===== config.mk =====
export PLATFORM = asap7
export DESIGN_NAME = ctrl_pipe
export DESIGN_NICKNAME = d
export VERILOG_FILES = /design/src/rtl/ctrl_pkg.sv /design/src/rtl/ctrl_pipe_fwd_sel.sv /design/src/rtl/ctrl_pipe.sv
export SDC_FILE = /design/constraint.sdc
export NUM_CORES = 1
export LEC_CHECK = 0
export BUFFER_PORTS_ARGS = -buffer_cell BUFx2_ASAP7_75t_R
export CAP_MARGIN = 20
export CORE_ASPECT_RATIO = 1.1
export CORE_MARGIN = 1
export CORE_UTILIZATION = 49
export CORNER = BC
export CTS_CLUSTER_SIZE = 40
export DETAILED_ROUTE_END_ITERATION = 16
export GPL_ROUTABILITY_DRIVEN = 0
export PLACE_DENSITY = 0.84
export SLEW_MARGIN = 20
export SYNTH_ARGS = -nofsm -noshare
export SYNTH_HDL_FRONTEND = slang
export SYNTH_SLANG_ARGS = --single-unit

===== constraint.sdc =====
# times in ps, capacitances in fF
create_clock -name clk -period 220 [get_ports clk]
set_input_delay 33 -clock clk [delete_from_list [all_inputs] [get_ports clk]]
set_output_delay 33 -clock clk [all_outputs]
set_load 1 [all_outputs]

===== src/rtl/ctrl_pkg.sv =====
// Shared types and constants for the pipeline control block.
package ctrl_pkg;

  typedef struct packed {
    logic       reg_dst;
    logic       alu_src;
    logic       mem_to_reg;
    logic       reg_write;
    logic       mem_read;
    logic       mem_write;
    logic       branch;
    logic       jump;
    logic       sign_zero;
    logic [1:0] alu_op;
    logic       valid;
  } ctrl_t;

  localparam ctrl_t CTRL_BUBBLE = '0;

  localparam logic [1:0] ALUOP_ADD   = 2'b00;
  localparam logic [1:0] ALUOP_SUB   = 2'b01;
  localparam logic [1:0] ALUOP_FUNCT = 2'b10;
  localparam logic [1:0] ALUOP_IMM   = 2'b11;

  localparam logic [1:0] FWD_REG = 2'b00;
  localparam logic [1:0] FWD_MEM = 2'b10;
  localparam logic [1:0] FWD_WB  = 2'b01;

endpackage


===== src/rtl/ctrl_pipe_fwd_sel.sv =====
// Operand forwarding select: picks MEM over WB, falls back to the register file.
module fwd_sel
  import ctrl_pkg::*;
#(
  parameter int REG_AW = 5
) (
  input  logic [REG_AW-1:0] src,
  input  logic              mem_regwrite,
  input  logic [REG_AW-1:0] mem_dest,
  input  logic              wb_regwrite,
  input  logic [REG_AW-1:0] wb_dest,
  output logic [1:0]        sel
);

  always_comb begin
    sel = FWD_REG;
    if (mem_regwrite && (mem_dest != '0) && (mem_dest == src)) begin
      sel = FWD_MEM;
    end else if (wb_regwrite && (wb_dest != '0) && (wb_dest == src)) begin
      sel = FWD_WB;
    end
  end

endmodule


===== src/rtl/ctrl_pipe.sv =====
// EX/MEM/WB control pipeline with load-use stall, branch/jump flush and forwarding.
module ctrl_pipe
  import ctrl_pkg::*;
#(
  parameter int REG_AW = 5,
  parameter int CNT_W  = 16
) (
  input  logic              clk,
  input  logic              rst_n,
  input  logic [11:0]       id_ctrl,
  input  logic [REG_AW-1:0] id_rs,
  input  logic [REG_AW-1:0] id_rt,
  input  logic [REG_AW-1:0] id_rd,
  input  logic              branch_taken,
  output logic [11:0]       ex_ctrl,
  output logic              mem_regwrite,
  output logic              mem_memtoreg,
  output logic              mem_memread,
  output logic              mem_memwrite,
  output logic              wb_regwrite,
  output logic              wb_memtoreg,
  output logic [REG_AW-1:0] mem_dest,
  output logic [REG_AW-1:0] wb_dest,
  output logic [1:0]        fwd_a,
  output logic [1:0]        fwd_b,
  output logic              pc_write,
  output logic              ifid_write,
  output logic              if_flush,
  output logic [CNT_W-1:0]  stall_cnt
);

  ctrl_t             id_c;
  ctrl_t             ex_ctrl_q, ex_ctrl_d;
  logic [REG_AW-1:0] ex_rs_q, ex_rs_d;
  logic [REG_AW-1:0] ex_rt_q, ex_rt_d;
  logic [REG_AW-1:0] ex_dest_q, ex_dest_d;
  logic              mem_regwrite_q, mem_regwrite_d;
  logic              mem_memtoreg_q, mem_memtoreg_d;
  logic              mem_memread_q, mem_memread_d;
  logic              mem_memwrite_q, mem_memwrite_d;
  logic [REG_AW-1:0] mem_dest_q, mem_dest_d;
  logic              wb_regwrite_q, wb_regwrite_d;
  logic              wb_memtoreg_q, wb_memtoreg_d;
  logic [REG_AW-1:0] wb_dest_q, wb_dest_d;
  logic [CNT_W-1:0]  stall_cnt_q, stall_cnt_d;
  logic              load_use;
  logic              stall;

  assign id_c = ctrl_t'(id_ctrl);

  assign load_use = ex_ctrl_q.mem_read && (ex_rt_q != '0) &&
                    ((ex_rt_q == id_rs) || (ex_rt_q == id_rt));

  // A taken branch squashes the ID instruction anyway, so it wins over the stall.
  assign stall      = load_use && !branch_taken;
  assign pc_write   = !stall;
  assign ifid_write = !stall;
  assign if_flush   = branch_taken || (id_c.jump && !load_use);

  always_comb begin
    ex_ctrl_d = id_c;
    ex_rs_d   = id_rs;
    ex_rt_d   = id_rt;
    ex_dest_d = id_c.reg_dst ? id_rd : id_rt;
    if (branch_taken || load_use) begin
      ex_ctrl_d = CTRL_BUBBLE;
      ex_rs_d   = '0;
      ex_rt_d   = '0;
      ex_dest_d = '0;
    end

    mem_regwrite_d = ex_ctrl_q.reg_write;
    mem_memtoreg_d = ex_ctrl_q.mem_to_reg;
    mem_memread_d  = ex_ctrl_q.mem_read;
    mem_memwrite_d = ex_ctrl_q.mem_write;
    mem_dest_d     = ex_dest_q;

    wb_regwrite_d = mem_regwrite_q;
    wb_memtoreg_d = mem_memtoreg_q;
    wb_dest_d     = mem_dest_q;

    stall_cnt_d = stall_cnt_q;
    if (stall && (stall_cnt_q != '1)) begin
      stall_cnt_d = stall_cnt_q + CNT_W'(1);
    end
  end

  always_ff @(posedge clk or negedge rst_n) begin
    if (!rst_n) begin
      ex_ctrl_q      <= CTRL_BUBBLE;
      ex_rs_q        <= '0;
      ex_rt_q        <= '0;
      ex_dest_q      <= '0;
      mem_regwrite_q <= 1'b0;
      mem_memtoreg_q <= 1'b0;
      mem_memread_q  <= 1'b0;
      mem_memwrite_q <= 1'b0;
      mem_dest_q     <= '0;
      wb_regwrite_q  <= 1'b0;
      wb_memtoreg_q  <= 1'b0;
      wb_dest_q      <= '0;
      stall_cnt_q    <= '0;
    end else begin
      ex_ctrl_q      <= ex_ctrl_d;
      ex_rs_q        <= ex_rs_d;
      ex_rt_q        <= ex_rt_d;
      ex_dest_q      <= ex_dest_d;
      mem_regwrite_q <= mem_regwrite_d;
      mem_memtoreg_q <= mem_memtoreg_d;
      mem_memread_q  <= mem_memread_d;
      mem_memwrite_q <= mem_memwrite_d;
      mem_dest_q     <= mem_dest_d;
      wb_regwrite_q  <= wb_regwrite_d;
      wb_memtoreg_q  <= wb_memtoreg_d;
      wb_dest_q      <= wb_dest_d;
      stall_cnt_q    <= stall_cnt_d;
    end
  end

  fwd_sel #(.REG_AW(REG_AW)) u_fwd_a (
    .src          (ex_rs_q),
    .mem_regwrite (mem_regwrite_q),
    .mem_dest     (mem_dest_q),
    .wb_regwrite  (wb_regwrite_q),
    .wb_dest      (wb_dest_q),
    .sel          (fwd_a)
  );

  fwd_sel #(.REG_AW(REG_AW)) u_fwd_b (
    .src          (ex_rt_q),
    .mem_regwrite (mem_regwrite_q),
    .mem_dest     (mem_dest_q),
    .wb_regwrite  (wb_regwrite_q),
    .wb_dest      (wb_dest_q),
    .sel          (fwd_b)
  );

  assign ex_ctrl      = ex_ctrl_q;
  assign mem_regwrite = mem_regwrite_q;
  assign mem_memtoreg = mem_memtoreg_q;
  assign mem_memread  = mem_memread_q;
  assign mem_memwrite = mem_memwrite_q;
  assign mem_dest     = mem_dest_q;
  assign wb_regwrite  = wb_regwrite_q;
  assign wb_memtoreg  = wb_memtoreg_q;
  assign wb_dest      = wb_dest_q;
  assign stall_cnt    = stall_cnt_q;

endmodule


==> results of run 1 <==
==> worst max-delay path, stage by stage, from the launching register on <==
cell	delay (ps)
DFFASRHQNx1	54
XNOR2x2	29
OR5x1	35
NAND2x1	16
NAND2x1	8
AO21x1	15
BUFx3	13
==> kinds of logic (layout without fill, tap and decap cells) <==
kind of cell	after synthesis	count (layout)	share of synthesized area [%]
simple gates	78	78	18.0
buf+inv	60	182	7.71
flops	59	59	54.2
xor+xnor	43	43	16.9
compound gates	13	13	2.97
other cells	1	59	0.106
==> report_power, final <==
| group | internal [W] | leakage, nW | switching (W) |
|---|---|---|---|
| sequential | 0.000300 | 6.36 | 0.0000183 |
| combinational | 0.000109 | 22.2 | 0.0000777 |
| clock | 0.000148 | 1.13 | 0.000138 |
| total | 0.000557 | 29.7 | 0.000234 |
==> state kept, by name, indices dropped and copies added, names as in the netlist, 5 cells and up <==
name       flops
stall_cnt     16
ex_ctrl        8
ex_dest_q      5
ex_rs_q        5
ex_rt_q        5
mem_dest       5
wb_dest        5
==> cell type report <==
type / instances / area share [%]
clock buffers: 13 / 2.53
clock inverters: 1 / 0.130
inverters: 50 / 3.91
multi-input cells: 134 / 28.2
flip-flops and latches: 59 / 40.0
well taps: 70 / 3.65
tie cells: 59 / 4.62
repair buffers: 118 / 16.9
==> placed cells by master, fill, tap and decap left out, drive strengths merged, types with 9 or more instances in the layout <==
| cell type | n |
|---|---|
| INV | 51 |
| BUF | 131 |
| TIEHI | 59 |
| XNOR2 | 33 |
| AO21 | 9 |
| OR4 | 11 |
| DFFASRHQN | 59 |
| AND2 | 33 |
| OR3 | 13 |
| XOR2 | 10 |
==> final timing paths <==
check,slack (ps),start,cells past startpoint,end
max,-27,ex_rt_q[2]$_DFF_PN0_,6,if_flush
min,3,id_rs[3],2,ex_rs_q[3]$_DFF_PN0_
max reg2reg,-12,ex_rt_q[0]$_DFF_PN0_,7,stall_cnt[1]$_DFFE_PN0P_
min reg2reg,29,ex_dest_q[0]$_DFF_PN0_,1,mem_dest[0]$_DFF_PN0_
max in group asynchronous,147,rst_n,3,ex_rt_q[4]$_DFF_PN0_
min in group asynchronous,8,rst_n,2,stall_cnt[13]$_DFFE_PN0P_
==> layer usage <==
metal | share of wire (%) | vias up | routed length [µm] | GRT usage, %
M3 | 52 | 160 | 393 | 17.1
M1 | - | 1063 | - | -
M2 | 32 | 1464 | 239 | 14.4
M6 | 0 | 0 | 0 | 0
M5 | 6.2 | 2 | 47 | 3.33
M4 | 9.6 | 50 | 72 | 3.87
M7 | 0 | - | 0 | 0
==> metrics by stage <==
stage                     setup slack [ps]  std cells  setup TNS [ps]  util, %  cell area (µm²)
after floorplan                      0.881        312               0        -             43.8
after global placement                6.27        468               0     63.5             52.2
after detailed placement              2.41        468               0     63.5             52.2
after CTS                            -30.6        500            -242     67.4             55.3
after global routing                 -33.7        504            -282     68.1             55.9
final                                -26.6        504            -188     68.1             55.9
==> repair_timing <==
| item | CTS | global route |
|---|---|---|
| hold endpoints to repair | 27 | 3 |
| setup buffers | 7 | 1 |
| resized for setup | 12 | 6 |
| endpoints found under the setup margin | 8 | 22 |
| hold buffers | 11 | 3 |
| pin swaps | 13 | 6 |
==> summary.md, run 1 <==
The critical setup path kind was reg -> out. The via count of the first global-routing pass came out at 2774. The logs give 54.2% for the fraction of the yosys area taken by sequential cells and 50.2% for the initial core utilization. The worst path needs 247 ps of the cycle, external delays included.

After layout, the worst path uses 112% of the clock period. After clock tree synthesis, the clock-pin slew on the worst setup and hold paths is 20 ps. The wire length of the first global-routing pass is 1250 µm. The run finished, with violations left. For this run, the leading register cell type out of synthesis is DFFASRHQNx1. The count of final max-slew check failures was 0.

The detail-routed via count per cell was 5.43; the number of diodes was 0. For the pin with the worst max-slew slack, the measured transition is 78.0 ps. STA classifies the critical path endpoint as an output pin.

After technology mapping, the gate count stands at 254. Final hold analysis gives a worst-case slack of 2.65 ps. The H-tree was split into 3 levels. The worst pin sits at a relative slew slack of 75.6%.

The average detailed-routed wire length per instance is 1.49 µm. In this run the standard cell core region covers 82.2 µm². The checks that failed: setup timing.

In this run the vertical extent of the chip is 11.6 µm. For the final hold violation count, the log shows 0. After the first detailed-routing iteration, the DRC count stood at 50. The remaining global-route overflow was 0; the HPWL after detailed placement was 596 µm. CTS saw 59 sinks. The run gives 419 as the final-layout fill cell count. The register bit total from synthesis was 59. Most area-hungry cell type in the Yosys netlist: DFFASRHQNx1.

Mapped cell area: 41.2 µm². The area used by multi-input combinational logic is 15.8 µm². The synthesized netlist contains 25 unique library cells. The area of the die was 125 µm²; the portion of synthesized cell area occupied by the leading cell type was 54.2%. The maximum number of pins on one net before global-route repair is 38. Residual antenna-violating net count after detailed routing: 0.

STA classifies the critical path startpoint as a flop. Of all nets on the critical path, the largest fanout is 4. Ranked by total cell area, the synthesized netlist is headed by DFFASRHQNx1 54%, XNOR2x2 11%, AND2x2 7.0%.

The run gives 461 as the post-layout net count. For the worst setup path, the data arrival time is 214 ps. The run gives 2 as the deepest clock path buffer count.

Setup repair after global routing could not meet its margin everywhere. The clock arrives with 3.78 ps of skew. The worst setup slack after layout was -26.6 ps; the area growth from synthesis to layout was 35.6%.

The count of warnings emitted by yosys is 1. Setup violations remaining at the end of the flow were counted as 18. Top-level port count: 81. Port buffer count: 80. The average cell area after synthesis is 0.162 µm², and the share of async-settable or async-resettable flops after synthesis is 100%. Power comes to 0.000790 W. The die is 10.7 µm wide. In this run the clock root is driven by a BUFx2. The logs give 29.7 nW for the static leakage power and 4050 MHz for the maximum clock rate. The number of vias after detailed routing was 2739.

Power spread over the standard cell area amounts to 14100 nW/µm². Combined global-route utilization of all metal layers: 7.89%. TritonCTS created 9 clock buffers. The maximum resistive drop on vdd came out at 3.71 mV. The share of post-route cells with drive strength above 1 is 48.4%, and the total wire length after detailed routing is 753 µm. By count the netlist is led by 59 x DFFASRHQNx1, 50 x INVx1, 33 x AND2x2, 27 x XNOR2x2, 13 x OR3x1.

The number of optimization iterations in the first detailed-route pass was 2. Most repeated cell in the gate-level netlist after synthesis: DFFASRHQNx1. The path class of the lowest-slack min-delay path was in -> reg. TritonCTS built the clock tree. The logs give 0 for the number of maximum-capacitance constraint violations and 22.4 µm² for the total area of sequential cells.

For the worst-skew pair, the clock arrives at the later sink with an insertion delay of 44 ps. The worst endpoint required time is 187 ps, and the site row count is 35. The detailed-route DRC error count came out at 0.
(Power assumes the default switching activity.)
==> run 2: changes to the inputs <==
HOLD_SLACK_MARGIN = 10.0   (was not set)
==> summary.md, run 2 (synthesis results as in run 1) <==
The endpoint identified for the worst register-to-register timing path is stall_cnt[1]$_DFFE_PN0P_. The final-layout fill cell count is 411 (-1.9%), and the largest fanout on the critical path is 4 (unchanged). The detailed-route DRC error count is 0 (unchanged), and the total clock buffers created by CTS is 9 (unchanged).

The static leakage power is 30.6 nW (+3.1%). The clock skew after layout came out at 3.85 ps (+0.0645 ps). Tracing the worst setup path back leads to its startpoint at ex_rt_q[0]$_DFF_PN0_.

The post-layout minimum cycle time was 247 ps (+0.139 ps); the placeable core area was 82.2 µm² (unchanged). The number of flip-flops in the largest register came out at 16 (unchanged). The worst-case hold slack came out at 13.2 ps (+10.5 ps). Leaving out fill and tap cells, the most frequent cells in the layout are 117 x BUFx2, 59 x DFFASRHQNx1, 59 x TIEHIx1, 50 x INVx1, 33 x AND2x2. Maximum clock rate: 4050 MHz (about the same). The kind of start point of the critical path was a flop. Critical setup path kind: reg -> out.

Setup repair after global routing could not meet its margin everywhere. The share of post-route cells with drive strength above 1 was 50.8% (+2.4 points). The die width is 10.7 µm (unchanged), and the post-layout net count is 482 (+4.6%). For the final setup violation count, the log shows 18 (unchanged).

The family with the most delay on the worst path was flip-flops. Slowest cell on the critical path: DFFASRHQNx1. The run gives 38 (unchanged) as the maximum number of pins on one net before global-route repair. The combined global-route utilization of all metal layers is 8.19% (+0.29 points).

The number of maximum-capacitance constraint violations came out at 0 (unchanged). Among the stages of the critical path, the cell type that occurs most often is BUFx6f. The tools report the residual antenna-violating net count after detailed routing as 0 (unchanged). STA classifies the critical path endpoint as an output pin.

Clock-pin slew reported for the worst setup and hold paths after clock tree synthesis: 21 ps (about the same). The peak per-stage delay on the critical path came out at 53 ps (about the same). Most frequent standard cell in the layout excluding fill and tap cells: BUFx2. The port buffer count was 80 (unchanged). The deepest clock path buffer count is 2 (unchanged), and the count of routing violations after the opening detailed-route iteration is 62 (+24%). The instance count after placement with tap cells included came out at 468 (unchanged). The path depth of the worst reg2reg path came out at 7 (unchanged). The critical path arrival is 214 ps (about the same), and the die span in y is 11.6 µm (unchanged). The logic depth of the worst setup path including buffers came out at 5 (-1).

The post-route non-filler standard cell count was 525 (+4.2%); the number of cells on the worst hold path was 3 (+1). For the remaining global-route overflow, the log shows 0 (unchanged). The checks that failed: setup timing. The site row count is 35 (unchanged), and the via count of the first global-routing pass is 2869 (+3.4%).

The worst hold path terminates at ex_ctrl[4]$_DFF_PN0_. The tools report the number of optimization iterations in the first detailed-route pass as 4 (+2). The average detailed-routed wire length per instance is 1.51 µm (+0.97%).

For the HPWL after detailed placement, the log shows 596 µm (unchanged). The tools report the area of the die as 125 µm² (unchanged). The critical path goes through XNOR2x2 -> OR5x1 -> AO21x2 -> BUFx6f -> BUFx6f.

The count of buffering cells on the critical path with inverters included came out at 2 (+1). The run gives 0 (unchanged) as the number of diodes. The run gives 44 ps (about the same) as the source-to-sink clock delay at the later pin of the worst-skew pair.

The count of final max-slew check failures was 0 (unchanged); the post-placement setup slack was 2.41 ps (unchanged). Final critical-path share of the clock period: 112% (about the same). For the total wire length after detailed routing, the log shows 792 µm (+5.2%). The number of sinks on the clock net is 59 (unchanged).

The final hold violation count is 0 (unchanged). The startpoint identified for the worst register-to-register timing path is ex_rt_q[0]$_DFF_PN0_. TritonCTS built the clock tree. The worst endpoint required time is 187 ps (about the same). For the initial core utilization, the log shows 50.2% (unchanged). The number of vias after detailed routing is 2856 (+4.3%).

The path class of the lowest-slack min-delay path is in -> reg. The tools report the clock tree root buffer cell as BUFx2. Number of H-tree branching levels: 3 (unchanged). The detail-routed via count per cell is 5.44 (+0.10%). The slack of the worst reg-to-reg path was -12 ps (about the same). The headroom to the max-slew limit is 83.6% (+8.0 points). The power density over the cells was 13900 nW/µm² (-1.5%). The wire length of the first global-routing pass is 1300 µm (+3.9%), and the maximum resistive drop on vdd is 3.71 mV (+0.16%). Compared with the post-synthesis result, the final layout area differs by 39.3%. The top-level port count is 81 (unchanged), and the transition time at the pin with the least slew margin is 52.4 ps (-25.6 ps).

The worst hold path begins at id_ctrl[4]. The worst setup slack after layout came out at -26.8 ps (-0.139 ps). The flow ran to the end, but the final reports show violations.
## run 2: metal layers
layer / track usage (%) / part of all wire (%) / routed length (µm) / up-vias
M1: - / - / - / 1105
M2: 14.7 / 31 / 248 / 1524
M3: 18.0 / 53 / 420 / 175
M4: 3.91 / 9.2 / 73 / 50
M5: 3.37 / 6.2 / 49 / 2
M6: 0 / 0 / 0 / 0
M7: 0 / 0 / 0 / -
## run 2: cell type report
| type | instances | area [µm²] | share of cell area (%) |
|---|---|---|---|
| clock buffers | 13 | 1.41 | 2.46 |
| clock inverters | 1 | 0.0729 | 0.127 |
| inverters | 50 | 2.19 | 3.81 |
| multi-input cells | 134 | 15.8 | 27.5 |
| flip-flops and latches | 59 | 22.4 | 38.9 |
| well taps | 70 | 2.04 | 3.55 |
| tie cells | 59 | 2.58 | 4.49 |
| repair buffers | 139 | 11.0 | 19.1 |
## run 2: power by group
group          switching (W)  internal [W]
Clock               0.000138      0.000148
Combinational      0.0000802      0.000115
Sequential         0.0000183      0.000300
## run 2: how the worst max path moves through the flow
stage	to
global route	if_flush
floorplan	stall_cnt[2]$_DFFE_PN0P_
detailed placement	stall_cnt[1]$_DFFE_PN0P_
CTS	if_flush
global placement	stall_cnt[1]$_DFFE_PN0P_
finish	pc_write
## run 2: through the flow
stage	power (W)	utilization, %	TNS, ps	area (µm²)
finish	0.000800	69.9	-187	57.4
global route	0.000824	69.9	-282	57.4
CTS	0.000797	68.9	-242	56.6
detailed placement	0.000503	63.5	0	52.2
global placement	0.000500	63.5	0	52.2
floorplan	0.000437	-	0	43.8
## run 2: repair_timing
item / 4_1_cts / 5_1_grt
setup buffers: 7 / 1
resized for setup: 12 / 6
endpoints found under the hold margin: 44 / 7
endpoints found under the setup margin: 8 / 22
pin swaps: 13 / 6
hold buffers: 28 / 7
## run 2: worst register-to-register path, stage by stage, from the launching register on
cell and delay [ps]:
DFFASRHQNx1 53, XNOR2x2 28, OR5x1 37, AO21x2 25
BUFx6f 16, BUFx6f 15, OR3x1 23, XNOR2x2 22
==> run 3: changes to the inputs <==
--- a/constraint.sdc
+++ b/constraint.sdc
@@ -4,2 +4,2 @@
 set_output_delay 33 -clock clk [all_outputs]
-set_load 1 [all_outputs]
+set_load 2 [all_outputs]
==> summary.md, run 3 (synthesis results as in run 1) <==
The transition time at the pin with the least slew margin was 108 ps (+55.6 ps); the switching power as a share of total power was 33.3% (+3.7 points). Count of buffering cells on the critical path with inverters included: 2 (unchanged). The HPWL after detailed placement was 607 µm (+1.9%); the detail-routed via count per cell was 5.39 (-0.93%). The die width came out at 10.7 µm (unchanged). The signal on the critical path passes through XNOR2x2 -> OR5x1 -> AO21x2 -> BUFx6f -> BUFx6f.

The largest fanout on the critical path was 4 (unchanged). The total area of sequential cells was 22.4 µm² (unchanged). Net switching power of the design: 0.000254 W (+7.4%). The worst setup slack after layout was -30.2 ps (-3.43 ps); the site row count was 35 (unchanged). The logs give 217 ps (+3 ps) for the critical path arrival and 125 µm² (unchanged) for the area of the die. The portion of total power attributed to the clock network came out at 32.0% (-3.8 points). The number of flip-flops in the largest register came out at 16 (unchanged). Origin of the worst setup path: ex_rt_q[1]$_DFF_PN0_. The flow ran to the end, but the final reports show violations. The total clock buffers created by CTS was 9 (unchanged); the worst endpoint required time was 187 ps (about the same). The average detailed-routed wire length per instance works out to 1.49 µm (-1.1%). The initial core utilization is 50.2% (unchanged). The kind of start point of the critical path is a flop.

The run gives 52.2 µm² (unchanged) as the placed instance area. The placeable core area is 82.2 µm² (unchanged), and the maximum clock rate is 4000 MHz (-1.4%). For the combinational fraction of design power, the log shows 26.4% (+2.0 points).

The final setup violation count is 20 (+2), and the post-route non-filler standard cell count is 524 (-0.19%). The number of diodes is 0 (unchanged), and the peak per-stage delay on the critical path is 54 ps (about the same). The area growth from synthesis to layout works out to 38.0%. The post-layout minimum cycle time was 250 ps (+3.43 ps).

The via count of the first global-routing pass was 2877 (+0.28%). The power density over the cells came out at 13400 nW/µm² (-3.5%). The run gives 4.05 ps (+0.200 ps) as the clock skew after layout.

In the layout the commonest cells are 117 x BUFx2, 59 x DFFASRHQNx1, 59 x TIEHIx1, 50 x INVx1, 33 x AND2x2. The count of routing violations after the opening detailed-route iteration is 48 (-23%), and the maximum resistive drop on vdd is 3.49 mV (-6.1%). The final hold violation count was 0 (unchanged).

The number of sinks on the clock net was 59 (unchanged); the share of post-route cells with drive strength above 1 was 50.7% (-0.11 points). The startpoint identified for the worst register-to-register timing path is ex_rt_q[1]$_DFF_PN0_. The sequential cell fraction of total power was 41.6% (+1.8 points); the source-to-sink clock delay at the later pin of the worst-skew pair was 44 ps (about the same). The residual antenna-violating net count after detailed routing came out at 0 (unchanged).

The clock-pin slew reported for the worst setup and hold paths after clock tree synthesis was 22 ps (about the same); the area used by multi-input combinational logic was 15.8 µm² (unchanged). The logs give 479 (-0.62%) for the post-layout net count and 468 (unchanged) for the instance count after placement with tap cells included. The total wire length after detailed routing came out at 782 µm (-1.3%). TritonCTS built the clock tree. The number of vias after detailed routing was 2824 (-1.1%); the number of H-tree branching levels was 3 (unchanged). The run gives 3 (-1) as the number of optimization iterations in the first detailed-route pass.

The slowest cell on the critical path is DFFASRHQNx1. The run gives 2 (unchanged) as the deepest clock path buffer count. Critical setup path kind: reg -> out. On the critical path the largest part of the delay comes from flip-flops. The internal power summed over all cells came out at 0.000510 W (-9.4%). The library cell used most frequently in the layout, excluding fill and tap cells, is BUFx2. The tools report the detailed-route DRC error count as 0 (unchanged). For the number of maximum-capacitance constraint violations, the log shows 0 (unchanged). For the headroom to the max-slew limit, the log shows 66.2% (-17 points). The final-layout fill cell count was 398 (-3.2%). Die span in y: 11.6 µm (unchanged). For the wire length of the first global-routing pass, the log shows 1310 µm (+0.69%). For the static leakage power, the log shows 29.9 nW (-2.4%).

The remaining global-route overflow came out at 0 (unchanged). The final reports fail on setup timing. Setup repair after global routing could not meet its margin everywhere. The share of the core filled with cells came out at 69.3% (-0.64 points). Path class of the lowest-slack min-delay path: in -> async. For the count of final max-slew check failures, the log shows 0 (unchanged). For the combined global-route utilization of all metal layers, the log shows 8.18% (about the same). Top-level port count: 81 (unchanged).

The final critical-path share of the clock period is 114% (+1.6 points), and the maximum number of pins on one net before global-route repair is 31 (-18%). STA classifies the critical path endpoint as an output pin. The summed area of non-filler cells in the final layout is 56.9 µm² (-0.91%). The tools report the clock tree root buffer cell as BUFx2. The most numerous cell type found on the critical path is BUFx6f. Port buffer count: 80 (unchanged).
## run 3: metal layers
layer	wire (µm)	share of wire (%)	track usage [%]	up-vias
M7	0	0	0	-
M6	0	0	0	0
M5	34	4.3	2.93	0
M4	78	10	3.87	49
M3	422	54	18.1	158
M2	246	31	15.0	1516
M1	-	-	-	1101
## run 3: final timing paths
kind / depth (start not counted) / end / slack, ps
worst max-delay path: 5 / pc_write / -30
max in group asynchronous: 3 / ex_rt_q[4]$_DFF_PN0_ / 138
worst min register to register: 1 / mem_dest[1]$_DFF_PN0_ / 29
min in group clk: 3 / ex_rs_q[2]$_DFF_PN0_ / 13
worst max register to register: 7 / stall_cnt[6]$_DFFE_PN0P_ / -20
worst min-delay path: 2 / wb_dest[4]$_DFF_PN0_ / 10
## run 3: power by group through the flow
stage,clock [W],combinational [W],sequential (W)
final,0.000244,0.000202,0.000318
after detailed placement,0,0.000184,0.000327
after floorplan,0,0.000115,0.000330
after CTS,0.000247,0.000201,0.000318
after global routing,0.000258,0.000211,0.000320
after global placement,0,0.000182,0.000326
## run 3: area by class of cell
cell class	instances	area share (%)
flip-flops and latches	59	39.3
clock buffers	12	1.72
repair buffers	136	18.8
well taps	70	3.59
inverters	50	3.84
clock inverters	4	0.538
tie cells	59	4.53
multi-input cells	134	27.7
## run 3: timing repair
| action | CTS | global route |
|---|---|---|
| endpoints found under the hold margin | 51 | 3 |
| gates resized for setup | 13 | 2 |
| pin swaps | 16 | 5 |
| hold buffers | 30 | 3 |
| setup buffers | 7 | 0 |
| setup endpoints to repair | 13 | 23 |
## run 3: stage by stage
| stage | hold slack [ps] | power, W | TNS [ps] | worst slack, ps |
|---|---|---|---|---|
| floorplan | 16.1 | 0.000445 | 0 | 0.873 |
| global placement | 31.1 | 0.000508 | 0 | 5.69 |
| detailed placement | 31.4 | 0.000511 | 0 | 1.54 |
| CTS | 10.1 | 0.000766 | -329 | -33.0 |
| global route | 10.5 | 0.000789 | -395 | -36.0 |
| finish | 9.87 | 0.000764 | -298 | -30.2 |
